<file path="config.mk">
export PLATFORM = asap7
export DESIGN_NAME = reg_arb
export DESIGN_NICKNAME = d
export VERILOG_FILES = /design/src/rtl/reg_arb.sv
export SDC_FILE = /design/constraint.sdc
export NUM_CORES = 1
export LEC_CHECK = 0
export BUFFER_PORTS_ARGS = -buffer_cell BUFx4_ASAP7_75t_R
export CAP_MARGIN = 20
export CORE_MARGIN = 0.75
export CORE_UTILIZATION = 50
export CORNER = TC
export CTS_BUF_LIST = BUFx16f_ASAP7_75t_R
export CTS_CLUSTER_SIZE = 8
export DETAILED_ROUTE_END_ITERATION = 12
export MAX_ROUTING_LAYER = M5
export PLACE_DENSITY = 0.88
export SLEW_MARGIN = 25
export SYNTH_ARGS = -nofsm -noshare
export SYNTH_HDL_FRONTEND = slang
export SYNTH_SLANG_ARGS = --single-unit
</file>
<file path="constraint.sdc">
# times in ps, capacitances in fF
create_clock -name clk -period 230 [get_ports clk]
set_clock_uncertainty 15 [all_clocks]
set_input_delay 23 -clock clk [delete_from_list [all_inputs] [get_ports clk]]
set_output_delay 23 -clock clk [all_outputs]
set_load 1 [all_outputs]
</file>
<file path="src/rtl/reg_arb.sv">
// reg_arb: two-requester arbiter in front of a single-port register file.
// m0 (SPI instruction decoder) and m1 (internal update engine) each own one
// pending slot. An IDLE/ACCESS FSM grants one slot at a time, so a grant can
// start at most every second cycle.
// Optional feature macro: REG_ARB_FIXED_PRIO_EN. When it is defined, m0 always
// wins a tie. When it is undefined, ties are broken round-robin.
//
// Handshake: mX_read/mX_write are single-cycle pulses with no backpressure.
// A request into a free slot is always accepted. A request into a busy slot is
// dropped (mX_drop pulses next cycle), unless that slot is completing in this
// ACCESS cycle. read/write are single-cycle strobes, and data_read is sampled
// in the strobe cycle. mX_ack pulses the cycle after the strobe.
module reg_arb #(
  parameter int ADDR_W = 6,
  parameter int DATA_W = 8
) (
  input  logic              clk,
  input  logic              rst_n,
  input  logic              m0_read,
  input  logic              m0_write,
  input  logic [ADDR_W-1:0] m0_addr,
  input  logic [DATA_W-1:0] m0_wdata,
  output logic [DATA_W-1:0] m0_rdata,
  output logic              m0_ack,
  output logic              m0_drop,
  input  logic              m1_read,
  input  logic              m1_write,
  input  logic [ADDR_W-1:0] m1_addr,
  input  logic [DATA_W-1:0] m1_wdata,
  output logic [DATA_W-1:0] m1_rdata,
  output logic              m1_ack,
  output logic              m1_drop,
  output logic              read,
  output logic              write,
  output logic [ADDR_W-1:0] addr,
  output logic [DATA_W-1:0] data_write,
  input  logic [DATA_W-1:0] data_read,
  output logic              busy,
  output logic              dbg_state
);

  typedef enum logic {
    IDLE   = 1'b0,
    ACCESS = 1'b1
  } state_t;

  state_t r_state;
  state_t w_next;

  // Pending slots, indexed by requester
  logic [1:0]        r_pend;
  logic [1:0]        r_rw;      // 1 = write
  logic [ADDR_W-1:0] r_saddr  [2];
  logic [DATA_W-1:0] r_swdata [2];

  // Grant bookkeeping and register-file side
  logic              r_grant;   // requester owning the current access
  logic              r_last;    // requester granted most recently
  logic              r_read;
  logic              r_write;
  logic [ADDR_W-1:0] r_addr;
  logic [DATA_W-1:0] r_wdata;
  logic [DATA_W-1:0] r_rdata0;
  logic [DATA_W-1:0] r_rdata1;
  logic [1:0]        r_ack;
  logic [1:0]        r_drop;

  logic              w_start;
  logic              w_done;
  logic              w_sel;
  logic [1:0]        w_req;
  logic [1:0]        w_req_wr;
  logic [ADDR_W-1:0] w_req_addr  [2];
  logic [DATA_W-1:0] w_req_wdata [2];
  logic [1:0]        w_done_vec;
  logic [1:0]        w_accept;
  logic [1:0]        w_drop;

  // Gather the two request ports into vectors so the slot logic is uniform
  always_comb begin
    w_req          = {m1_read | m1_write, m0_read | m0_write};
    w_req_wr       = {m1_write, m0_write};
    w_req_addr[0]  = m0_addr;
    w_req_addr[1]  = m1_addr;
    w_req_wdata[0] = m0_wdata;
    w_req_wdata[1] = m1_wdata;
  end

  // FSM state register
  always_ff @(posedge clk or negedge rst_n) begin
    if (!rst_n) r_state <= IDLE;
    else        r_state <= w_next;
  end

  // Next state, grant start/finish and winner selection
  always_comb begin
    w_next  = r_state;
    w_start = 1'b0;
    w_done  = 1'b0;
    w_sel   = 1'b0;
`ifdef REG_ARB_FIXED_PRIO_EN
    w_sel = r_pend[0] ? 1'b0 : 1'b1;
`else
    if (r_pend[0] && r_pend[1]) w_sel = ~r_last;
    else                        w_sel = r_pend[0] ? 1'b0 : 1'b1;
`endif
    case (r_state)
      IDLE: begin
        if (|r_pend) begin
          w_next  = ACCESS;
          w_start = 1'b1;
        end
      end
      ACCESS: begin
        w_next = IDLE;
        w_done = 1'b1;
      end
      default: w_next = IDLE;
    endcase
  end

  // A slot finishing in this ACCESS cycle may be reloaded by a new request
  always_comb begin
    w_done_vec = {w_done & r_grant, w_done & ~r_grant};
    w_accept   = w_req & (~r_pend | w_done_vec);
    w_drop     = w_req & ~w_accept;
  end

  // Pending slot load / clear; write wins when both strobes arrive together
  always_ff @(posedge clk or negedge rst_n) begin
    if (!rst_n) begin
      r_pend <= '0;
      r_rw   <= '0;
      for (int i = 0; i < 2; i++) begin
        r_saddr[i]  <= '0;
        r_swdata[i] <= '0;
      end
    end else begin
      for (int i = 0; i < 2; i++) begin
        if (w_accept[i]) begin
          r_pend[i]   <= 1'b1;
          r_rw[i]     <= w_req_wr[i];
          r_saddr[i]  <= w_req_addr[i];
          r_swdata[i] <= w_req_wdata[i];
        end else if (w_done_vec[i]) begin
          r_pend[i] <= 1'b0;
        end
      end
    end
  end

  // Grant launch, strobe generation, read capture and ack/drop pulses
  always_ff @(posedge clk or negedge rst_n) begin
    if (!rst_n) begin
      r_grant  <= 1'b0;
      r_last   <= 1'b1;
      r_read   <= 1'b0;
      r_write  <= 1'b0;
      r_addr   <= '0;
      r_wdata  <= '0;
      r_rdata0 <= '0;
      r_rdata1 <= '0;
      r_ack    <= '0;
      r_drop   <= '0;
    end else begin
      r_ack  <= w_done_vec;
      r_drop <= w_drop;
      if (w_start) begin
        r_grant <= w_sel;
        r_last  <= w_sel;
        r_addr  <= r_saddr[w_sel];
        r_wdata <= r_swdata[w_sel];
        r_read  <= ~r_rw[w_sel];
        r_write <= r_rw[w_sel];
      end else if (w_done) begin
        r_read  <= 1'b0;
        r_write <= 1'b0;
        if (r_read) begin
          if (r_grant) r_rdata1 <= data_read;
          else         r_rdata0 <= data_read;
        end
      end
    end
  end

  assign read       = r_read;
  assign write      = r_write;
  assign addr       = r_addr;
  assign data_write = r_wdata;
  assign m0_rdata   = r_rdata0;
  assign m1_rdata   = r_rdata1;
  assign m0_ack     = r_ack[0];
  assign m1_ack     = r_ack[1];
  assign m0_drop    = r_drop[0];
  assign m1_drop    = r_drop[1];
  assign busy       = (r_state != IDLE) | (|r_pend);
  assign dbg_state  = r_state;

endmodule

</file>
==> results.json, run 1 <==
{
  "worst-path-buf-inv": 2,
  "dieHeight_um": 11.2,
  "power_frac_clock_pct": 18.5,
  "maxCapViolCount": 0,
  "initial_core_util_pct": 51.6,
  "crit_path_cell_trace": "BUFx3 -> OR3x1 -> BUFx6f -> NAND2x2 -> OA21x2",
  "final.period_utilization_pct": 106,
  "synth_area_sq_um": 47.4,
  "cp-end-kind": "register",
  "pre_cts_ws_ps": -13.9,
  "gr-total-overflow": 0,
  "violations": "setup timing",
  "fp.coreArea_sq_um": 91.9,
  "rows": 35,
  "synthCells": 295,
  "cts.reportedPaths.clkPinSlew_ps": 10,
  "irDropWorstVdd_uv": 10900,
  "yosysSeqAreaShare_pct": 56.8,
  "clk_latency_ps": 47,
  "final_hold_viol_count": 0,
  "grt_usage_pct": 13.4,
  "fmax_ghz": 4.10,
  "root_buffer": "BUFx16f",
  "timing.hold.ws_ps": 3.60,
  "power.density_nw_per_um2": 33000,
  "cp_max_fo": 7,
  "grt_pass1_vias": 3464,
  "drtAntennaViolNets": 0,
  "num_antenna_cells": 0,
  "status": "finished with violations",
  "drtIter0Drc": 50,
  "p_leak_nw": 52.0,
  "critical-path-top-delay-family": "flip-flops",
  "cts-htree-levels": 3,
  "routed-via-count": 3437,
  "p_seq_share_pct": 34.1,
  "criticalPathCategory": "register to register",
  "critPathMaxStageDelay_ps": 71,
  "setup.worst_path.start_class": "register",
  "portBuffers": 79,
  "drv_slew": 0,
  "intPower_mw": 1.53,
  "min_period_ps": 244,
  "dpl.hpwl_um": 668,
  "grt_max_degree": 33,
  "crit_arrival_ps": 255,
  "ios": 80,
  "vias_per_cell": 5.87,
  "min_path_type": "input port to register",
  "tns_ps": -256,
  "cts_max_path_buffers": 2,
  "die_x_um": 11.2,
  "grt_pass1_wl_um": 1640,
  "layout.nets": 554,
  "postSynthAreaPerCell_sq_um": 0.161,
  "maxSlewHeadroom_pct": 54.4,
  "drc_errors": 0,
  "post-route-util_pct": 75.1,
  "swShare_pct": 33.0,
  "layout-area-overhead-vs-synth_pct": 45.5,
  "cts_tree": "built",
  "layout_setup_ws_ps": -13.7,
  "wl_per_cell_um": 1.71,
  "place.gp.congestion": 0.564,
  "switching_power_mw": 0.753,
  "cts_inserted_buffers": 9,
  "worstPathRequired_ps": 242,
  "pwr-share-comb_pct": 47.3,
  "final_cell_mix": "78 x BUFx4, 71 x DFFASRHQNx1, 71 x TIEHIx1",
  "cts.sink_count": 71,
  "asyncSetResetFlopFracSynth_pct": 100,
  "ys_ff_latch": 71,
  "ys_types": 26,
  "rsz0062_at_grt": "yes",
  "firstDrtPassIters": 3,
  "fillCellCount": 419,
  "yosysWarnings": 1,
  "synth_ff_type": "DFFASRHQNx1",
  "totalWireLength_um": 1000,
  "setup_viol": 23,
  "dieArea_sq_um": 126,
  "drive_above_1_share_pct": 46.5,
  "slowest_stage": "DFFASRHQNx1",
  "final_common_cell": "BUFx4",
  "finalPower_mw": 2.28,
  "worstMarginPinSlew_ps": 146
}
through the flow:
step	cell area, sq um	std cells
after floorplan	50.6	365
after global routing	69.0	586
final	69.0	586
after CTS	67.7	579
after global placement	60.6	516
after detailed placement	60.6	516
cells in the mapped netlist, drive strengths merged (2+ instances only):
cell       number  area share, %
OR2             2           0.37
AO22            2           0.58
NAND2          24            4.4
NOR2           11            2.2
OA21           27            5.8
OR3             3           0.55
BUF            19            5.0
AOI21          15            3.7
OAI22          15            4.6
INV            45            4.4
AO21           41            7.9
DFFASRHQN      71             57
AND2           17            3.3
cell type report:
type	count	area (sq um)	area share [%]
Clock buffer	9	2.89	4.18
Clock inverter	6	0.306	0.444
Inverter	45	2.07	3.00
Multi-Input combinational cell	161	16.8	24.4
Sequential cell	71	26.9	39.0
Tap cell	70	2.04	2.96
Tie cell	71	3.11	4.50
Timing Repair Buffer	153	14.9	21.5
what timing repair did:
item | CTS | global route
endpoints found under the hold margin | 79 | 0
cloned | 1 | 3
setup buffers | 4 | 6
resized for setup | 7 | 14
hold buffers | 43 | 0
setup endpoints to repair | 37 | 45
pin swaps | 1 | 2
per-layer routing:
metal	vias up	track usage (%)	part of all wire, %	routed length, um
M1	1312	-	-	-
M2	1871	22.0	33	328
M3	220	22.1	53	534
M4	34	3.91	12	116
M5	0	2.38	2.5	25
M6	0	-	0	0
M7	-	-	0	0
registers in the layout (all words and copies together) (netlist names), 2 cells and up:
signal,count
m1_rdata,8
r_pend,2
r_ack,2
r_swdata,16
m0_rdata,8
r_saddr,12
r_rw,2
data_write,8
addr,6
r_drop,2
worst paths after layout:
path                                          start                       to  slack, ps  cells past startpoint
worst max-delay path            dbg_state$_DFF_PN0_  m1_rdata[5]$_DFFE_PN0P_        -14                      5
worst min-delay path                       m1_write    r_pend[1]$_DFFE_PN0P_          4                      2
worst min register to register    write$_DFFE_PN0P_        write$_DFFE_PN0P_         42                      1
min in group asynchronous                     rst_n       r_last$_DFFE_PN1P_          9                      4
max in group asynchronous                     rst_n      addr[3]$_DFFE_PN0P_         99                      5
worst max register to register  dbg_state$_DFF_PN0_  m1_rdata[5]$_DFFE_PN0P_        -14                      5
power by group through the flow:
stage	Sequential [mW]	Clock, mW	Combinational (mW)
detailed placement	0.780	0	0.975
global route	0.790	0.439	1.13
finish	0.779	0.423	1.08
CTS	0.770	0.424	1.03
floorplan	0.761	0	0.738
global placement	0.779	0	0.955
cell families after synthesis:
group                  count (synthesis)  share of synthesized area [%]
other                                  1                         0.0923
buffers and inverters                 64                           9.35
and+or+nand+nor                       58                           10.9
AOI/OAI and AO/OA                    101                           22.8
DFF                                   71                           56.8
Power figures use the tool's default switching activity.
==> run 2: changes to the inputs <==
- ABC_AREA: unset -> 1
- PLACE_DENSITY: 0.88 -> 0.87
==> run 2 against run 1 <==
  * The run still ends with setup timing unresolved
  * Global-route usage decreased by 0.86 points
  * Wire length increased by 9.3%
  * Sequential share of layout area decreased by 4.7 points
  * Maximum frequency increased by 3.9%
  * Sequential cell count unchanged
  * Register-to-register slack improved by 9 ps
  * Cell area increased by 14%
  * Non-clock buffer count increased by 4
  * Clock-buffer cell count unchanged
  * Via count increased by 14%
  * Sequential power decreased by 11%
  * Clock power increased by 2%
  * Largest cell class unchanged
==> results.json, run 2 <==
{
  "status": "finished with violations",
  "multi_input_area_sq_um": 24.3,
  "pre_cts_ws_ps": -0.292,
  "synthAdderAreaFrac_pct": 0,
  "synth_comb_area_leader": "simple AND/OR/NAND/NOR gates",
  "initial_core_util_pct": 50.5,
  "grt_pass1_wl_um": 1840,
  "synth_ff_type": "DFFASRHQNx1",
  "yosysWarnings": 1,
  "totalWireLength_um": 1100,
  "power_frac_clock_pct": 17.7,
  "synthCells": 372,
  "worstPathRequired_ps": 241,
  "yosysTopAreaCell": "DFFASRHQNx1",
  "power.density_nw_per_um2": 31200,
  "rows": 39,
  "r2r_slack_ps": -5,
  "maxCapViolCount": 0,
  "timing.hold.ws_ps": 2.40,
  "worstHoldEndpoint": "r_swdata[7]$_DFFE_PN0P_",
  "fillCellCount": 508,
  "cts_tree": "built",
  "grt_max_degree": 36,
  "firstDrtPassIters": 4,
  "cts.sink_count": 71,
  "synthTopCellsByCount": "71 x DFFASRHQNx1, 70 x INVx1, 69 x OAI21x1",
  "reg2reg_depth": 7,
  "ios": 80,
  "place.gp.congestion": 0.603,
  "worstMarginPinSlew_ps": 154,
  "slowest_stage": "DFFASRHQNx1",
  "hp-start": "m1_wdata[7]",
  "wl_per_cell_um": 1.63,
  "intPower_mw": 1.46,
  "crit_start": "dbg_state$_DFF_PN0_",
  "drive_above_1_share_pct": 38.8,
  "r2r-start": "dbg_state$_DFF_PN0_",
  "cp_common_cell": "BUFx6f",
  "synth_top_area_share_pct": 47.8,
  "setup_viol": 12,
  "layout_setup_ws_ps": -4.53,
  "yosys.area_share.simple_pct": 24.7,
  "synth_area_sq_um": 56.3,
  "synthTopCellsByArea": "DFFASRHQNx1 48%, OAI21x1 14%, NAND2x1 7.3%",
  "ys_types": 25,
  "asyncSetResetFlopFracSynth_pct": 100,
  "portBuffers": 79,
  "irDropWorstVdd_uv": 14600,
  "routed-via-count": 3911,
  "synth_xor_xnor_area_share_pct": 0,
  "drtAntennaViolNets": 0,
  "drc_errors": 0,
  "die_x_um": 12.1,
  "synth.most_common_cell": "DFFASRHQNx1",
  "p_leak_nw": 56.3,
  "dieArea_sq_um": 147,
  "pwr-share-comb_pct": 53.9,
  "ys_ff_latch": 71,
  "critPathMaxStageDelay_ps": 59,
  "rsz0062_at_grt": "yes",
  "postSynthAreaPerCell_sq_um": 0.151,
  "grt_usage_pct": 12.6,
  "final.period_utilization_pct": 102,
  "drv_slew": 0,
  "criticalPathCategory": "register to register",
  "gr-total-overflow": 0,
  "cts_max_path_buffers": 2,
  "synth_compound_area_share_pct": 16.6,
  "cp-end-kind": "register",
  "cts.reportedPaths.clkPinSlew_ps": 11,
  "dpl.hpwl_um": 804,
  "seq_area_sq_um": 26.9,
  "final_cell_mix": "78 x BUFx4, 71 x DFFASRHQNx1, 71 x TIEHIx1",
  "tns_ps": -22.7,
  "fp.coreArea_sq_um": 111,
  "root_buffer": "BUFx16f",
  "num_antenna_cells": 0,
  "switching_power_mw": 0.986,
  "grt_pass1_vias": 3939,
  "fmax_ghz": 4.26,
  "min_period_ps": 235,
  "placed_area_sq_um": 70.9,
  "final_common_cell": "BUFx4",
  "setup.worst_path.start_class": "register",
  "largestRegisters": "r_swdata x16, r_saddr x12",
  "p_seq_share_pct": 28.5,
  "cp_max_fo": 7,
  "maxSlewHeadroom_pct": 51.9,
  "crit_arrival_ps": 246,
  "cts_inserted_buffers": 9,
  "timing.rr.end": "r_swdata[13]$_DFFE_PN0P_",
  "layout-area-overhead-vs-synth_pct": 39.5,
  "min_path_type": "input port to register",
  "largest_reg_flops": 16,
  "crit_path_cell_trace": "BUFx6f -> INVx5 -> AO21x2 -> BUFx6f -> INVx11 -> OAI21x1 -> NAND2x2",
  "min_path_cells": 4,
  "yosysSeqAreaShare_pct": 47.8,
  "cts-htree-levels": 3,
  "vias_per_cell": 5.80,
  "final_hold_viol_count": 0,
  "swShare_pct": 40.3,
  "largest_register": "r_swdata",
  "violations": "setup timing",
  "final_cell_area_sq_um": 78.6,
  "drtIter0Drc": 45,
  "dieHeight_um": 12.1,
  "clk_latency_ps": 49,
  "post-route-util_pct": 70.5,
  "layout.nets": 635
}
run 2: layout make-up:
| type | instances | area share (%) |
|---|---|---|
| Clock buffer | 9 | 3.67 |
| Clock inverter | 5 | 0.427 |
| Inverter | 74 | 4.43 |
| Multi-Input combinational cell | 208 | 31.0 |
| Sequential cell | 71 | 34.3 |
| Tap cell | 78 | 2.89 |
| Tie cell | 71 | 3.95 |
| Timing Repair Buffer | 157 | 19.2 |
| Timing Repair inverter | 1 | 0.148 |
run 2: power groups by stage:
stage	clock network (mW)	registers [mW]	logic, mW
after floorplan	0	0.697	0.970
after global placement	0	0.700	1.22
after detailed placement	0	0.704	1.24
after CTS	0.433	0.698	1.27
after global routing	0.446	0.706	1.38
final	0.432	0.697	1.32
run 2: through the flow:
stage	cells	power, mW
final	674	2.45
after global routing	674	2.53
after floorplan	442	1.67
after CTS	671	2.40
after detailed placement	612	1.95
after global placement	612	1.92
run 2: worst max-delay path by stage:
stage                                endpoint  slack [ps]
floorplan              r_saddr[0]$_DFFE_PN0P_         -15
global placement     r_swdata[13]$_DFFE_PN0P_           5
detailed placement     r_saddr[9]$_DFFE_PN0P_        -0.3
CTS                 data_write[2]$_DFFE_PN0P_        -0.5
global route         r_swdata[13]$_DFFE_PN0P_         -10
finish               r_swdata[13]$_DFFE_PN0P_          -5
run 2: cells by family (layout without fill, tap and decap cells):
kind of cell	Yosys count	after routing
and+or+nand+nor	125	125
DFF	71	71
AOI/OAI and AO/OA	83	83
other	1	71
buffers and inverters	92	246
run 2: routing by layer:
layer | routed length, um | vias up | global-route usage [%]
M1 | - | 1506 | -
M2 | 367 | 2131 | 20.2
M3 | 600 | 233 | 20.8
M4 | 99 | 41 | 3.03
M5 | 31 | 0 | 2.83
M6 | 0 | 0 | -
M7 | 0 | - | -
run 2: worst max-delay path, delay by kind of cell (launching register included):
family / cells / cell delay [ps]
AO/OA/AOI/OAI: 2 / 46
buffers and inverters: 4 / 73
flip-flops: 1 / 59
AND/OR/NAND/NOR: 1 / 15
run 2: repair_timing:
item                       4_1_cts  5_1_grt
setup buffers                    5        1
gates cloned                     0        2
hold buffers                    42        0
pin swaps                        0       17
setup endpoints to repair        8       49
resized for setup                1       21
hold endpoints to repair        74        0
==> run 3: changes to the inputs <==
- REMOVE_ABC_BUFFERS: unset -> 1
==> run 3 against run 2 <==
  * Critical path depth fell by 1
  * Sequential share of layout area down 0.24 points
  * Clock power barely moved
  * Critical path type unchanged
  * Hold slack worse by 2.2 ps
  * Highest routed layer unchanged
  * Worst setup slack got worse by 8.2 ps
  * Non-clock buffer count is 3 higher
  * Core utilization up 0.50 points
  * The run still ends with setup timing unresolved
==> results.json, run 3 (synthesis gave the netlist of run 2 again) <==
{
  "cp_max_fo": 5,
  "clk_latency_ps": 46,
  "p_leak_nw": 57.9,
  "cts_max_path_buffers": 2,
  "rows": 39,
  "num_antenna_cells": 0,
  "portBuffers": 79,
  "grt_usage_pct": 12.4,
  "drc_errors": 0,
  "final_common_cell": "BUFx4",
  "slowest_stage": "DFFASRHQNx1",
  "layout_setup_ws_ps": -12.7,
  "status": "finished with violations",
  "setup_viol": 50,
  "cp-end-kind": "register",
  "fmax_ghz": 4.12,
  "largest_register": "r_swdata",
  "final_cell_mix": "77 x BUFx4, 71 x DFFASRHQNx1, 71 x TIEHIx1",
  "maxCapViolCount": 0,
  "cts_inserted_buffers": 9,
  "initial_core_util_pct": 50.5,
  "drtAntennaViolNets": 0,
  "placedCellCount": 607,
  "cp_common_cell": "BUFx3",
  "fillCellCount": 502,
  "vias_per_cell": 5.76,
  "drive_above_1_share_pct": 38.3,
  "dpl.hpwl_um": 796,
  "final_hold_viol_count": 0,
  "largest_reg_flops": 16,
  "min_path_type": "input port to asynchronous set/reset pin",
  "layout.nets": 637,
  "dieArea_sq_um": 147,
  "cts_tree": "built",
  "final.period_utilization_pct": 106,
  "pre_cts_ws_ps": -3.83,
  "crit_path_cell_trace": "BUFx3 -> BUFx6f -> AOI21x1 -> BUFx3 -> NOR2x1 -> OAI21x1",
  "totalWireLength_um": 1100,
  "crit_arrival_ps": 253,
  "timing.hold.ws_ps": 0.247,
  "drtIter0Drc": 95,
  "rsz0062_at_grt": "yes",
  "layout-area-overhead-vs-synth_pct": 40.5,
  "critPathMaxStageDelay_ps": 66,
  "grt_pass1_wl_um": 1810,
  "routed-via-count": 3907,
  "irDropWorstVdd_uv": 14100,
  "dieHeight_um": 12.1,
  "cts.reportedPaths.clkPinSlew_ps": 11,
  "grt_max_degree": 31,
  "violations": "setup timing",
  "root_buffer": "BUFx16f",
  "place.gp.congestion": 0.599,
  "ios": 80,
  "criticalPathCategory": "register to register",
  "power.density_nw_per_um2": 31200,
  "fin_cells": 678,
  "setup.worst_path.start_class": "register",
  "firstDrtPassIters": 3,
  "worstPathRequired_ps": 240,
  "wl_per_cell_um": 1.63,
  "cts-htree-levels": 3,
  "die_x_um": 12.1,
  "cts.sink_count": 71,
  "worstMarginPinSlew_ps": 101,
  "multi_input_area_sq_um": 24.1,
  "fp.coreArea_sq_um": 111,
  "seq_area_sq_um": 26.9,
  "grt_pass1_vias": 3944,
  "maxSlewHeadroom_pct": 68.4,
  "gr-total-overflow": 0,
  "drv_slew": 0,
  "largestRegisters": "r_swdata x16, r_saddr x12",
  "min_period_ps": 243
}
## run 3: critical path: cells and delay by family, from the launching register on
kind / cells / cell delay, ps
AOI/OAI and AO/OA: 2 / 43
and+or+nand+nor: 1 / 16
DFF: 1 / 66
buffers and inverters: 3 / 81
## run 3: what timing repair did
action                                  in CTS  in global routing
endpoints found under the setup margin      23                 53
hold buffers                                40                  0
setup buffers                                9                  3
cloned                                       1                  2
resized for setup                            6                 25
hold endpoints to repair                    61                  0
pin swaps                                   10                 20
## run 3: cell type report
type / count / share of cell area [%]
well taps: 78 / 2.87
multi-input cells: 208 / 30.5
clock buffers: 9 / 3.65
clock inverters: 7 / 0.498
flip-flops and latches: 71 / 34.0
repair buffers: 160 / 20.2
inverters: 74 / 4.40
tie cells: 71 / 3.92
## run 3: path summary, 6_finish.rpt
kind / startpoint / endpoint / slack (ps) / cells after the start
max in group asynchronous: rst_n / r_last$_DFFE_PN1P_ / 125 / 3
hold / removal: rst_n / write$_DFFE_PN0P_ / 0.2 / 3
setup reg to reg: r_pend[0]$_DFFE_PN0P_ / data_write[0]$_DFFE_PN0P_ / -13 / 6
min in group clk: m1_read / r_pend[1]$_DFFE_PN0P_ / 3 / 3
setup / recovery: r_pend[0]$_DFFE_PN0P_ / data_write[0]$_DFFE_PN0P_ / -13 / 6
hold reg to reg: m0_rdata[3]$_DFFE_PN0P_ / m0_rdata[3]$_DFFE_PN0P_ / 41 / 1
## run 3: routing by layer
| layer | up-vias | global-route usage, % | wire length, um |
|---|---|---|---|
| M4 | 39 | 2.30 | 92 |
| M1 | 1512 | - | - |
| M5 | 0 | 2.75 | 28 |
| M6 | 0 | - | 0 |
| M2 | 2127 | 19.1 | 362 |
| M3 | 229 | 21.9 | 620 |
| M7 | - | - | 0 |
## run 3: report_power, final
group          internal [mW]  switching, mW  leakage [nW]
logic                  0.592          0.743          40.7
registers              0.623         0.0803          12.3
clock network          0.275          0.158          4.94
## run 3: metrics by stage
step | setup TNS (ps) | instance area [sq um] | utilization, % | power, mW
global route | -445 | 79.1 | 71.0 | 2.56
detailed placement | -17.8 | 70.0 | 62.8 | 1.91
finish | -257 | 79.1 | 71.0 | 2.47
global placement | -0.558 | 70.0 | 62.8 | 1.88
CTS | -58.7 | 77.5 | 69.5 | 2.40
floorplan | -2723 | 56.7 | - | 1.52
